This run uses the ASAP7 PDK with modified .lib files. The gates' delay, capacitance and power values were changed, so the results differ from those of the original ASAP7. The other PDK files (.lef, .gds, wire RC) are unchanged.

## src/rtl/request_scheduler.sv

```systemverilog
// request_scheduler: latches elevator hall/car calls per floor, derives above/below/here
// aggregates and runs a collective-selective direction FSM with stop decisions.
//
// state | meaning
// IDLE  | no travel direction committed; any hall call at this floor stops the car
// UP    | sweeping upward; stops for up calls, car calls, or a down call at the top of the sweep
// DOWN  | sweeping downward; stops for down calls, car calls, or an up call at the bottom of the sweep
module request_scheduler #(
   parameter int FLOORS  = 8,
   parameter int FLOOR_W = 3
) (
   input  logic               clk,
   input  logic               rst,
   input  logic [FLOORS-1:0]  upCall,
   input  logic [FLOORS-1:0]  downCall,
   input  logic [FLOORS-1:0]  carCall,
   input  logic [FLOOR_W-1:0] floor,
   input  logic               moving,
   input  logic               served,
   output logic [FLOORS-1:0]  pendingUp,
   output logic [FLOORS-1:0]  pendingDown,
   output logic [FLOORS-1:0]  pendingCar,
   output logic               requestAbove,
   output logic               requestBelow,
   output logic               requestHere,
   output logic [1:0]         dir,
   output logic               stopHere
);

   typedef enum logic [1:0] {
      IDLE = 2'b00,
      UP   = 2'b01,
      DOWN = 2'b10
   } dirState_e;

   // No up call exists at the top floor and no down call at the bottom floor.
   localparam logic [FLOORS-1:0] UP_MASK   = {1'b0, {(FLOORS-1){1'b1}}};
   localparam logic [FLOORS-1:0] DOWN_MASK = {{(FLOORS-1){1'b1}}, 1'b0};

   dirState_e         state;
   dirState_e         nextState;
   logic              floorValid;
   logic [FLOORS-1:0] pendAll;
   logic [FLOORS-1:0] clearUp;
   logic [FLOORS-1:0] clearDown;
   logic [FLOORS-1:0] clearCar;
   logic              hereUp;
   logic              hereDown;
   logic              hereCar;

   assign floorValid = (32'(floor) < 32'(FLOORS));
   assign pendAll    = pendingUp | pendingDown | pendingCar;

   // An out-of-range floor reports everything as below and nothing here.
   always_comb begin
      requestAbove = 1'b0;
      requestBelow = 1'b0;
      hereUp       = 1'b0;
      hereDown     = 1'b0;
      hereCar      = 1'b0;
      for (int i = 0; i < FLOORS; i++) begin
         if (!floorValid) begin
            requestBelow = requestBelow | pendAll[i];
         end else if (FLOOR_W'(i) > floor) begin
            requestAbove = requestAbove | pendAll[i];
         end else if (FLOOR_W'(i) < floor) begin
            requestBelow = requestBelow | pendAll[i];
         end else begin
            hereUp   = pendingUp[i];
            hereDown = pendingDown[i];
            hereCar  = pendingCar[i];
         end
      end
   end

   assign requestHere = hereUp | hereDown | hereCar;

   always_comb begin
      clearUp   = '0;
      clearDown = '0;
      clearCar  = '0;
      if (served && floorValid) begin
         for (int i = 0; i < FLOORS; i++) begin
            if (FLOOR_W'(i) == floor) begin
               clearCar[i]  = 1'b1;
               clearUp[i]   = (state != DOWN) || !requestBelow;
               clearDown[i] = (state != UP) || !requestAbove;
            end
         end
      end
   end

   // A new press in the same cycle as a clear wins.
   always_ff @(posedge clk) begin
      if (rst) begin
         pendingUp   <= '0;
         pendingDown <= '0;
         pendingCar  <= '0;
      end else begin
         pendingUp   <= (pendingUp & ~clearUp) | (upCall & UP_MASK);
         pendingDown <= (pendingDown & ~clearDown) | (downCall & DOWN_MASK);
         pendingCar  <= (pendingCar & ~clearCar) | carCall;
      end
   end

   always_ff @(posedge clk) begin
      if (rst) begin
         state <= IDLE;
      end else begin
         state <= nextState;
      end
   end

   always_comb begin
      nextState = state;
      if (!moving) begin
         case (state)
            IDLE, UP: begin
               if (requestAbove)      nextState = UP;
               else if (requestBelow) nextState = DOWN;
               else                   nextState = IDLE;
            end
            DOWN: begin
               if (requestBelow)      nextState = DOWN;
               else if (requestAbove) nextState = UP;
               else                   nextState = IDLE;
            end
            default: nextState = IDLE;
         endcase
      end
   end

   always_comb begin
      stopHere = hereCar
               | ((state == UP)   && (hereUp   || (!requestAbove && hereDown)))
               | ((state == DOWN) && (hereDown || (!requestBelow && hereUp)))
               | ((state == IDLE) && (hereUp || hereDown));
   end

   assign dir = state;

endmodule

```

## config.mk

```make
export PLATFORM = asap7
export DESIGN_NAME = request_scheduler
export DESIGN_NICKNAME = d
export VERILOG_FILES = /design/src/rtl/request_scheduler.sv
export SDC_FILE = /design/constraint.sdc
export NUM_CORES = 1
export LEC_CHECK = 0
export ABC_CLOCK_PERIOD_IN_PS = 726
export BUFFER_PORTS_ARGS = -buffer_cell BUFx2_ASAP7_75t_R
export CORE_MARGIN = 2
export CORE_UTILIZATION = 47
export CORNER = TC
export DETAILED_ROUTE_END_ITERATION = 7
export GPL_TIMING_DRIVEN = 0
export PLACE_DENSITY_LB_ADDON = 0.12
export SLEW_MARGIN = 40
export SYNTH_ARGS = -nofsm -noshare
export SYNTH_HDL_FRONTEND = slang
export SYNTH_SLANG_ARGS = --single-unit
export TC_NLDM_LIB_FILES = /design/modified/asap7sc7p5t_AO_RVT_TT_nldm_211120.lib /design/modified/asap7sc7p5t_INVBUF_RVT_TT_nldm_220122.lib /design/modified/asap7sc7p5t_OA_RVT_TT_nldm_211120.lib /design/modified/asap7sc7p5t_SIMPLE_RVT_TT_nldm_211120.lib /design/modified/asap7sc7p5t_SEQ_RVT_TT_nldm_220123.lib
```

## constraint.sdc

```tcl
# times in ps, capacitances in fF
create_clock -name clk -period 726 [get_ports clk]
set_clock_uncertainty 5 [all_clocks]
set_input_delay 145.2 -clock clk [delete_from_list [all_inputs] [get_ports clk]]
set_output_delay 145.2 -clock clk [all_outputs]
set_load 0.5 [all_outputs]
```

## asap7_excerpts/config.mk

```make
# From asap7/config.mk (excerpt)
# The design's config.mk overrides what is set with ?=.
export DONT_USE_CELLS          = *x1p*_ASAP7* *xp*_ASAP7*
export DONT_USE_CELLS          += SDF* ICG*
export MIN_ROUTING_LAYER       ?= M2
export MIN_CLK_ROUTING_LAYER   ?= M4
export MAX_ROUTING_LAYER       ?= M7
```

## asap7_excerpts/tech.lef

```lef
# From asap7/lef/asap7_tech_1x_201209.lef (excerpt)
LAYER M1
  TYPE ROUTING ;
  DIRECTION VERTICAL ;
  PITCH 0.036 ;
  WIDTH 0.018 ;
END M1
LAYER M2
  TYPE ROUTING ;
  DIRECTION HORIZONTAL ;
  WIDTH 0.018 ;
  PITCH 0.045 0.036 ;
END M2
LAYER M3
  TYPE ROUTING ;
  DIRECTION VERTICAL ;
  PITCH 0.036 ;
  WIDTH 0.018 ;
END M3
LAYER M4
  TYPE ROUTING ;
  DIRECTION HORIZONTAL ;
  PITCH 0.048 ;
  WIDTH 0.024 ;
END M4
LAYER M5
  TYPE ROUTING ;
  DIRECTION VERTICAL ;
  PITCH 0.048 ;
  WIDTH 0.024 ;
END M5
LAYER M6
  TYPE ROUTING ;
  DIRECTION HORIZONTAL ;
  PITCH 0.064 ;
  WIDTH 0.032 ;
END M6
LAYER M7
  TYPE ROUTING ;
  DIRECTION VERTICAL ;
  PITCH 0.064 ;
  WIDTH 0.032 ;
  TYPE ROUTING ;
  DIRECTION VERTICAL ;
END M7
# From asap7/lef/asap7sc7p5t_28_R_1x_220121a.lef (excerpt)
SITE asap7sc7p5t
  CLASS CORE ;
  SIZE 0.054 BY 0.270 ;
END asap7sc7p5t
```

## asap7_excerpts/setRC.tcl

```tcl
# From asap7/setRC.tcl (excerpt)
# kohm/um and fF/um, for estimates until the routed wires are extracted.
set_layer_rc -layer M2 -resistance 4.62311E-02 -capacitance 1.84542E-01
set_layer_rc -layer M3 -resistance 3.63251E-02 -capacitance 1.53955E-01
set_layer_rc -layer M4 -resistance 2.03083E-02 -capacitance 1.89434E-01
set_layer_rc -layer M5 -resistance 1.93005E-02 -capacitance 1.71593E-01
set_layer_rc -layer M6 -resistance 1.18619E-02 -capacitance 1.76146E-01
set_layer_rc -layer M7 -resistance 1.25311E-02 -capacitance 1.47030E-01
set_wire_rc -signal -resistance 3.23151E-02 -capacitance 1.73323E-01
set_wire_rc -clock -resistance 5.13971E-02 -capacitance 1.44549E-01
```

## asap7_excerpts/modified/cells.lib

```liberty
/* modified .lib: these are not the original PDK's values */
/* Excerpt of the modified library that the flow read. It holds, for a selection of cell families,
   the type with the most instances after synthesis. It also covers part of the worst setup path
   after synthesis. Delay tables are given for some arcs of that path, cut to the rows and columns
   near its slews and loads. The other tables are samples, cut to their first index points. All
   files have the units and conditions of the first. Other cells, attributes and tables are omitted.
   */
/* /design/modified/asap7sc7p5t_AO_RVT_TT_nldm_211120.lib (modified) */
library (asap7sc7p5t_AO_RVT_TT_nldm_211120) {
  delay_model : table_lookup;
  capacitive_load_unit (1,ff);
  leakage_power_unit : "1pW";
  time_unit : "1ps";
  voltage_unit : "1V";
  nom_voltage : 0.7;
  lu_table_template (delay_template_7x7_x1) {
    variable_1 : input_net_transition;
    variable_2 : total_output_net_capacitance;
  }
  cell (AO21x1_ASAP7_75t_R) {
    area : 0.08748;
    leakage_power () {
      value : 175.933;
    }
    pin (Y) {
      direction : output;
      function : "(A1 * A2) + (B)";
      timing () {
        related_pin : "A1";
        timing_sense : positive_unate;
        timing_type : combinational;
        cell_rise (delay_template_7x7_x1) {
          index_1 ("5, 10");
          index_2 ("0.72, 1.44, 2.88");
          values ( \
            "14.1359, 16.9105, 21.9521", \
            "15.0752, 17.8484, 22.8854" \
          );
        }
      }
    }
    pin (A1) {
      direction : input;
      capacitance : 0.528224;
    }
    pin (A2) {
      direction : input;
      capacitance : 0.541519;
    }
    pin (B) {
      direction : input;
      capacitance : 0.5422;
    }
  }
}
/* /design/modified/asap7sc7p5t_INVBUF_RVT_TT_nldm_220122.lib (modified) */
library (asap7sc7p5t_INVBUF_RVT_TT_nldm_211120) {
  lu_table_template (delay_template_7x7_x1) {
    variable_1 : input_net_transition;
    variable_2 : total_output_net_capacitance;
  }
  power_lut_template (power_template_7x7_x1) {
    variable_1 : input_transition_time;
    variable_2 : total_output_net_capacitance;
  }
  cell (BUFx2_ASAP7_75t_R) {
    area : 0.0729;
    leakage_power () {
      value : 140.519;
    }
    pin (Y) {
      direction : output;
      function : "A";
    }
    pin (A) {
      direction : input;
      capacitance : 0.544965;
    }
  }
  cell (BUFx3_ASAP7_75t_R) {
    area : 0.08748;
    pin (Y) {
      direction : output;
      function : "A";
      timing () {
        related_pin : "A";
        timing_sense : positive_unate;
        timing_type : combinational;
        cell_rise (delay_template_7x7_x1) {
          index_1 ("5, 10, 20, 40");
          index_2 ("5.76, 11.52");
          values ( \
            "18.8893, 25.6626", \
            "20.4007, 27.1817", \
            "23.1865, 29.8946", \
            "27.8034, 34.5961" \
          );
        }
      }
    }
    pin (A) {
      direction : input;
      capacitance : 0.642182;
    }
  }
  cell (INVx1_ASAP7_75t_R) {
    area : 0.04374;
    leakage_power () {
      value : 53.7167;
    }
    pin (Y) {
      direction : output;
      function : "!A";
      timing () {
        related_pin : "A";
        timing_sense : negative_unate;
        timing_type : combinational;
        cell_rise (delay_template_7x7_x1) {
          index_1 ("5, 10");
          index_2 ("0.72, 1.44");
          values ( \
            "5.45665, 7.77459", \
            "6.87249, 9.17656" \
          );
        }
      }
      internal_power () {
        related_pin : "A";
        rise_power (power_template_7x7_x1) {
          index_1 ("5, 10, 20");
          index_2 ("0.72, 1.44, 2.88");
          values ( \
            "0.145891, 0.149708, 0.152287", \
            "0.139484, 0.143086, 0.144188", \
            "0.137238, 0.139514, 0.14404" \
          );
        }
      }
    }
    pin (A) {
      direction : input;
      capacitance : 0.607529;
    }
  }
}
/* /design/modified/asap7sc7p5t_OA_RVT_TT_nldm_211120.lib (modified) */
library (asap7sc7p5t_OA_RVT_TT_nldm_211120) {
  lu_table_template (delay_template_7x7_x1) {
    variable_1 : input_net_transition;
    variable_2 : total_output_net_capacitance;
  }
  power_lut_template (power_template_7x7_x1) {
    variable_1 : input_transition_time;
    variable_2 : total_output_net_capacitance;
  }
  cell (OA211x2_ASAP7_75t_R) {
    area : 0.11664;
    pin (Y) {
      direction : output;
      function : "(A1 * B * C) + (A2 * B * C)";
      timing () {
        related_pin : "A2";
        timing_sense : positive_unate;
        timing_type : combinational;
        cell_fall (delay_template_7x7_x1) {
          index_1 ("10, 20, 40");
          index_2 ("1.44, 2.88, 5.76");
          values ( \
            "42.0954, 47.1624, 55.2841", \
            "45.8157, 50.8771, 59.0092", \
            "54.3411, 59.3398, 67.4753" \
          );
        }
      }
    }
    pin (A1) {
      direction : input;
      capacitance : 0.517378;
    }
    pin (A2) {
      direction : input;
      capacitance : 0.547922;
    }
    pin (B) {
      direction : input;
      capacitance : 0.417441;
    }
    pin (C) {
      direction : input;
      capacitance : 0.428721;
    }
  }
  cell (OA21x2_ASAP7_75t_R) {
    area : 0.10206;
    leakage_power () {
      value : 275.624;
    }
    pin (Y) {
      direction : output;
      function : "(A1 * B) + (A2 * B)";
      internal_power () {
        related_pin : "B";
        when : "(!A1 * A2)";
        rise_power (power_template_7x7_x1) {
          index_1 ("5, 10");
          index_2 ("1.44, 2.88, 5.76");
          values ( \
            "0.157901, 0.165532, 0.173274", \
            "0.154535, 0.161936, 0.169875" \
          );
        }
      }
    }
    pin (A1) {
      direction : input;
      capacitance : 0.587965;
    }
    pin (A2) {
      direction : input;
      capacitance : 0.619984;
    }
    pin (B) {
      direction : input;
      capacitance : 0.607013;
    }
  }
}
/* /design/modified/asap7sc7p5t_SIMPLE_RVT_TT_nldm_211120.lib (modified) */
library (asap7sc7p5t_SIMPLE_RVT_TT_nldm_211120) {
  lu_table_template (delay_template_7x7_x1) {
    variable_1 : input_net_transition;
    variable_2 : total_output_net_capacitance;
  }
  cell (AND3x1_ASAP7_75t_R) {
    area : 0.08748;
    leakage_power () {
      value : 191.444;
    }
    pin (Y) {
      direction : output;
      function : "(A * B * C)";
      timing () {
        related_pin : "A";
        timing_sense : positive_unate;
        timing_type : combinational;
        cell_rise (delay_template_7x7_x1) {
          index_1 ("5, 10, 20");
          index_2 ("0.72, 1.44");
          values ( \
            "19.7129, 23.117", \
            "20.8791, 24.3258", \
            "23.4586, 26.8062" \
          );
        }
      }
    }
    pin (A) {
      direction : input;
      capacitance : 0.483599;
    }
    pin (B) {
      direction : input;
      capacitance : 0.453472;
    }
    pin (C) {
      direction : input;
      capacitance : 0.452878;
    }
  }
  cell (NAND2x1_ASAP7_75t_R) {
    area : 0.08748;
    leakage_power () {
      value : 143.24;
    }
    pin (Y) {
      direction : output;
      function : "(!A) + (!B)";
      timing () {
        related_pin : "B";
        timing_sense : negative_unate;
        timing_type : combinational;
        cell_fall (delay_template_7x7_x1) {
          index_1 ("20, 40, 80");
          index_2 ("0.72, 1.44");
          values ( \
            "9.50069, 12.1912", \
            "12.0004, 15.7163", \
            "14.8624, 19.8907" \
          );
        }
      }
    }
    pin (A) {
      direction : input;
      capacitance : 0.772343;
    }
    pin (B) {
      direction : input;
      capacitance : 0.772458;
    }
  }
  cell (NOR2x1_ASAP7_75t_R) {
    area : 0.08748;
    leakage_power () {
      value : 109.964;
    }
    pin (Y) {
      direction : output;
      function : "(!A * !B)";
      timing () {
        related_pin : "A";
        timing_sense : negative_unate;
        timing_type : combinational;
        cell_rise (delay_template_7x7_x1) {
          index_1 ("5, 10, 20");
          index_2 ("0.72, 1.44");
          values ( \
            "7.59685, 9.89336", \
            "8.8276, 11.1422", \
            "10.7817, 13.3573" \
          );
        }
      }
    }
    pin (A) {
      direction : input;
      capacitance : 0.991346;
    }
    pin (B) {
      direction : input;
      capacitance : 1.00701;
    }
  }
  cell (OR3x1_ASAP7_75t_R) {
    area : 0.08748;
    leakage_power () {
      value : 164.973;
    }
    pin (Y) {
      direction : output;
      function : "(A) + (B) + (C)";
    }
    pin (A) {
      direction : input;
      capacitance : 0.68615;
    }
    pin (B) {
      direction : input;
      capacitance : 0.641552;
    }
    pin (C) {
      direction : input;
      capacitance : 0.641884;
    }
  }
  cell (OR4x1_ASAP7_75t_R) {
    area : 0.10206;
    pin (Y) {
      direction : output;
      function : "(A) + (B) + (C) + (D)";
      timing () {
        related_pin : "D";
        timing_sense : positive_unate;
        timing_type : combinational;
        cell_fall (delay_template_7x7_x1) {
          index_1 ("10, 20, 40");
          index_2 ("0.72, 1.44, 2.88");
          values ( \
            "39.9457, 44.2474, 51.2411", \
            "41.9219, 46.2458, 53.2388", \
            "45.5389, 49.8501, 56.8077" \
          );
        }
      }
    }
    pin (A) {
      direction : input;
      capacitance : 0.691563;
    }
    pin (B) {
      direction : input;
      capacitance : 0.640152;
    }
    pin (C) {
      direction : input;
      capacitance : 0.635421;
    }
    pin (D) {
      direction : input;
      capacitance : 0.657989;
    }
  }
}
/* /design/modified/asap7sc7p5t_SEQ_RVT_TT_nldm_220123.lib (modified) */
library (asap7sc7p5t_SEQ_RVT_TT_nldm_220123) {
  lu_table_template (delay_template_7x7) {
    variable_1 : input_net_transition;
    variable_2 : total_output_net_capacitance;
  }
  power_lut_template (passive_power_template_7x1) {
    variable_1 : input_transition_time;
  }
  cell (DFFHQNx1_ASAP7_75t_R) {
    area : 0.2916;
    leakage_power () {
      value : 390.553;
    }
    pin (QN) {
      direction : output;
      function : "IQN";
      timing () {
        related_pin : "CLK";
        timing_sense : non_unate;
        timing_type : rising_edge;
        cell_rise (delay_template_7x7) {
          index_1 ("5, 10, 20");
          index_2 ("0.72, 1.44, 2.88");
          values ( \
            "59.0759, 65.2157, 75.2156", \
            "61.2502, 67.397, 77.399", \
            "65.3557, 71.5042, 81.5051" \
          );
        }
      }
    }
    pin (CLK) {
      direction : input;
      capacitance : 0.474736;
      internal_power () {
        when : "(!D * !QN)";
        fall_power (passive_power_template_7x1) {
          index_1 ("5, 10, 20");
          values ( \
            "0.533668, 0.530477, 0.524991" \
          );
        }
      }
    }
    pin (D) {
      direction : input;
      capacitance : 0.558822;
    }
    ff (IQN,IQNN) {
      clocked_on : "CLK";
      next_state : "!D";
    }
  }
}
```

(results with the modified .lib)
# == Word-level counts from Yosys, hierarchy flattened ==
# Index checks and enable logic that the tools add are counted.
# totals
reg_bits,26
in_bits,31
out_inout_bits,30
word_cells,166
# op_classes
magnitude_cmp,14
n_eq_ne,11
mux,94
bitwise,28
n_reduce_logical,15
# op_table
operator,count
$mux W1,87
$or A8 B8 Y8,4
$and A8 B8 Y8,3
$mux W8,3
$not A8 Y8,3
$or A1 B1 Y1,17
$eq A3 B3 Y1 const A,4
$gt A3 B3 Y1 const A,4
$lt A3 B3 Y1 const A,3
$or A8 B7 Y8,1
$eq A2 B3 Y1 const A,2
$gt A2 B3 Y1 const A,2
$lt A1 B3 Y1 const A,2
$lt A2 B3 Y1 const A,2
$mux W2,3
$logic_and A1 B1 Y1,5
$logic_or A1 B1 Y1,5
$pmux W2 S2,1
$eq A1 B3 Y1 const A,1
$gt A1 B3 Y1 const A,1
$logic_not A3 Y1,1
$eq A2 B1 Y1 const B,1
$eq A2 B2 Y1 const B,1
$logic_not A1 Y1,2
other kinds (4),4

# == Depth between registers and ports, before layout ==
# depth
ltp_word,28
ltp_mapped,8
ltp_nobuf,6

# == Worst setup path after synthesis ==
# OpenSTA, ideal clock, no wires.
# synth_timing
kind,input to output
start,input floor[0]
end,output stopHere
arrival_ps,363.1
required_ps,575.8
slack_ps,212.7
stages,7
n_path_buf,2
cell_sequence,BUFx3 BUFx3 NAND2x1 OA211x2 OR4x1 OA211x2 OA31x2
# synth_between
elab_chain_cells,26
word_cells_on_any_way,101
classes_between,14 x order compare; 62 x mux; 15 x bitwise; 10 x reduce/logical
# synth_rtl
item,line,text
start: declaration,17,"input logic [FLOOR_W-1:0] floor,"
$lt A1 B3 Y1,66,end else if (FLOOR_W'(i) < floor) begin
$mux W1,66,
$or A1 B1 Y1,67,requestBelow = requestBelow | pendAll[i];
$mux W1,66,
$mux W1,64,end else if (FLOOR_W'(i) > floor) begin
$or A1 B1 Y1,67,
$mux W1,66,
$mux W1,64,
[... 10 more ...],n/a,
$mux W1,66,
$mux W1,64,
$logic_not A1 Y1,136,| ((state == DOWN) && (hereDown || (!requestBelow && hereUp)))
$logic_and A1 B1 Y1,136,
$logic_or A1 B1 Y1,136,
$logic_and A1 B1 Y1,136,
$or A1 B1 Y1,136,
$or A1 B1 Y1 *,137,| ((state == IDLE) && (hereUp || hereDown));
end: declaration,27,output logic stopHere
# Every way passes the cells marked *; elsewhere a longest branch is shown, timed or not.

# == Worst setup path in the final report ==
# layout_timing
start,input floor[2]
end,output stopHere
# The elaborated chain is that of the path after synthesis.

# == Use of the excerpt's cells after synthesis ==
# synth_cell_usage
cell_type,count,area_um2
INVx1,43,1.881
DFFHQNx1,26,7.582
OA21x2,24,2.449
NOR2x1,15,1.312
AND3x1,12,1.050
AO21x1,12,1.050
OR3x1,9,0.787
NAND2x1,8,0.700
BUFx2,5,0.364
OA211x2,4,0.467
OR4x1,4,0.408
BUFx3,3,0.262
types not in the excerpt (16),44,6.094
total,209,24.407

# == Slew, load and delay along the worst setup path after synthesis ==
# OpenSTA, ideal clock, no wires.
# synth_launch
kind,input to output
port_arrival_ps,145.2
# synth_arcs
cell_type,pins,edges,input_transition_ps,output_load_fF,cell_delay_ps,out_arrival_ps
BUFx3,A->Y,rise->rise,0.0,6.34,18.1,163.3
BUFx3,A->Y,rise->rise,19.5,6.84,24.3,187.5
NAND2x1,B->Y,rise->fall,20.8,0.42,8.5,196.0
OA211x2,C->Y,fall->fall,9.6,0.66,46.5,242.5
OR4x1,D->Y,fall->fall,16.5,1.23,44.3,286.8
OA211x2,A2->Y,fall->fall,18.8,1.13,44.3,331.1
OA31x2,A3->Y,fall->fall,18.6,0.50,32.1,363.1
# synth_path_end
arrival_ps,363.1
required_ps,575.8
slack_ps,212.7

(results with the modified .lib)
==> summary.md <==
| Metric | Value |
|---|---|
| Period utilisation layout | 75.7% |
| Antenna diodes | 0 |
| Leakage power | around 35 nW |
| Register area | roughly 7.6 um2 |
| Maximum vdd ir drop | 0.750 mV |
| Critical Path Max Stage Delay | 49 ps |
| Worst R2R Start | pendingDown[2]$_SDFF_PP0_ |
| Total track usage | 6.23% |
| Clk root buf | BUFx2 |
| MaxCap Viol Count | 0 |
| Clock-pin slew on the worst setup and hold paths | between 30 and 40 ps |
| Least-Margin Pin Slew | 83.3 ps |
| Vias per cell | ~6.5 |
| Crit path launch | floor[2] |
| Post-synthesis compound-gate area fraction | 29.9% |
| Placement Setup Slack | 179 ps |
| Fin cells | 319 |
| Clk buf depth | 2 |
| Critical Path Source Type | primary input |
| Crit-path cells | BUFx6f > BUFx2 > NOR2x1 > OA211x2 > OR4x1 > OA211x2 > OA31x2 > BUFx2 |
| Area after DPL | 29.9 um2 |
| H-tree Lvls | 1 |
| Hold Fails Final Rpt | 0 |
| Setup Crit Path Kind | in -> out |
| CTS tree | done |
| # DRC | 0 |
| Adder-cell share of the synthesized area | 0% |
| Slowest cell on crit path | OA211x2 |
| Syn Std Cell Area | 24.4 um2 |
| CP Buf/Inv Count | 3 |
| Largest family of logic cells by synthesized area | compound AO/OA/AOI/OAI gates |
| Die area | 126 um2 |
| Crit path capture | stopHere |
| Initial Util | 48.8% |
| Rows | 26 |
| Setup slack, reg-to-reg | 401 ps |
| #FFs+latches synth | 26 |
| Total grt overflow | 0 |
| Worst setup EP type | primary output |
| Final slew viol count | 0 |
| Drt initial violations | 29 |
| DR WL/cell | 2.00 um |
| Core area | 50.0 um2 |
| Io pins | 61 |
| Max Fclk | about 1.8 GHz |
| Final Power | 0.0941 mW |
| Initial DRT Pass Iterations | 3 |
| Synth Flop Type | DFFHQNx1 |
| Layout overhead on the synthesized area | 23.7% |
| Critical path's top delay family | compound AO/OA/AOI/OAI gates |
| FFs w/ async S/R, synth | 0% |
| Synth warn | 1 |
| Multi-input logic area | 14.0 um2 |
| Port-buffer cells | between 50 and 60 |
| RSZ-0062 raised after global routing | no |
| Mapped Nets | 240 |
| Crit Path Max Fanout | 10 |
| Cells after Synth | 209 |
| Pwr Density | roughly 3100 mW/mm2 |
| First-pass GRT wire length | slightly below 1000 um |
| Reg2Reg Capture Point | pendingUp[4]$_SDFF_PP0_ |
| Antenna viol nets, final | 0 |
| Total routed wirelength | 637 um |
| Hold slack | 67.1 ps |
| Synth cell count leaders | INVx1, DFFHQNx1, OA21x2 |
| Post-route cell area | 30.2 um2 |
| Final #Nets | 299 |
| Crit path time final | 550 ps |
| Count leader, synth | INVx1 |
| CTS resizes | 0 |
| Share of cells above drive strength 1 | approximately two fifths |
| Synth top area cells | DFFHQNx1, OA21x2, INVx1 |
| Chip Height | roughly 11 um |
| Synth area leader | DFFHQNx1 |
| Slew headroom | 74.0% |
| Die W | around 11 um |
| DR vias | just over 2000 |
| Final worst slack | 176 ps |
| Seq/Total Area, Yosys | 31.1% |
| Vias in the first global route | 2000 |
| Outcome | completed |
| Post-CTS Setup Inserts | 0 |
| Final GP Congestion | about 0.54 |
| Detail Placement HPWL | 525 um |
| Synth top area share | 31.1% |
| Unique masters post-synth | 28 |
| HP Class | reg -> reg |
| Final setup viols | 0 |
| Sum Neg Setup Slack | 0 ps |
| Number of CTS-inserted buffers | 3 |
| Worst path depth | 8 |
| Fin util | 60.3% |
| Dpl cells | 315 |
| Pin count of the biggest net entering global routing | 15 |
| Worst-skew pair later-pin latency | 45 ps |
| WP data arrival | approximately 400 ps |
| Fill cells | 304 |
| # clock sinks | 26 |
| Hold buffers post-CTS | 0 |
| WP data required | ~580 ps |
| Reg2Reg Depth | 7 |
| Synth Area per Inst | 0.117 um2 |
| Simple-gate area share of the yosys netlist | 27.5% |
| Xor/xnor cell area share of the yosys netlist | 0% |
[per-layer routing]
| metal | up-vias | GRT usage (%) | wire length (um) |
|---|---|---|---|
| M4 | 34 | 2.87 | 66 |
| M5 | 0 | 2.55 | 38 |
| M1 | 829 | - | - |
| M7 | - | 0 | 0 |
| M3 | 144 | 11.5 | 285 |
| M6 | 0 | 0 | 0 |
| M2 | 1069 | 13.6 | 247 |
[report_power, final]
group | leakage [nW] | internal (mW) | switching, mW | total (mW)
Combinational | 24.2 | 0.0157 | 0.0135 | 0.0293
Clock | 0.351 | 0.00723 | 0.0132 | 0.0204
Sequential | 10.1 | 0.0413 | 0.00310 | 0.0444
[how the worst min path moves through the flow]
stage                                     end                      start  slack, ps  cells after the start
finish              pendingDown[0]$_SDFF_PP0_  pendingDown[0]$_SDFF_PP0_         67                      1
global route        pendingDown[0]$_SDFF_PP0_  pendingDown[0]$_SDFF_PP0_         69                      1
CTS                 pendingDown[0]$_SDFF_PP0_  pendingDown[0]$_SDFF_PP0_         68                      1
detailed placement  pendingDown[0]$_SDFF_PP0_  pendingDown[0]$_SDFF_PP0_         69                      1
global placement    pendingDown[0]$_SDFF_PP0_  pendingDown[0]$_SDFF_PP0_         70                      1
floorplan           pendingDown[0]$_SDFF_PP0_  pendingDown[0]$_SDFF_PP0_         65                      1
[layout make-up]
type	instances	share of cell area [%]
flip-flops and latches	26	25.1
clock buffers	4	1.11
inverters	43	6.23
well taps	52	5.02
repair buffers	54	13.0
multi-input cells	130	46.5
plain buffers	10	3.04
[sequential cells by signal, indices dropped and copies added, names as in the netlist]
name / flops
dir: 2
pendingUp: 8
pendingDown: 8
pendingCar: 8
[cells by family (layout without fill, tap and decap cells)]
| family | Yosys count | after routing |
|---|---|---|
| AND/OR/NAND/NOR | 69 | 69 |
| AO/OA/AOI/OAI | 61 | 61 |
| buffers and inverters | 53 | 111 |
| flip-flops | 26 | 26 |
[cells in the final DEF, fill, tap and decap left out, types with 3 or more instances in the layout]
cell | Yosys | layout
NOR2x1 | 15 | 15
AO32x1 | 4 | 4
NAND2x1 | 8 | 8
OA21x2 | 24 | 24
BUFx3 | 3 | 3
OA211x2 | 4 | 4
AND4x1 | 3 | 3
AND2x2 | 9 | 9
AND3x1 | 12 | 12
NAND3x1 | 6 | 6
OR3x1 | 9 | 9
DFFHQNx1 | 26 | 26
OR4x1 | 4 | 4
AOI21x1 | 3 | 3
AOI221x1 | 7 | 7
BUFx2 | 5 | 62
AO21x1 | 12 | 12
INVx1 | 43 | 43
(Power assumes the default switching activity.)
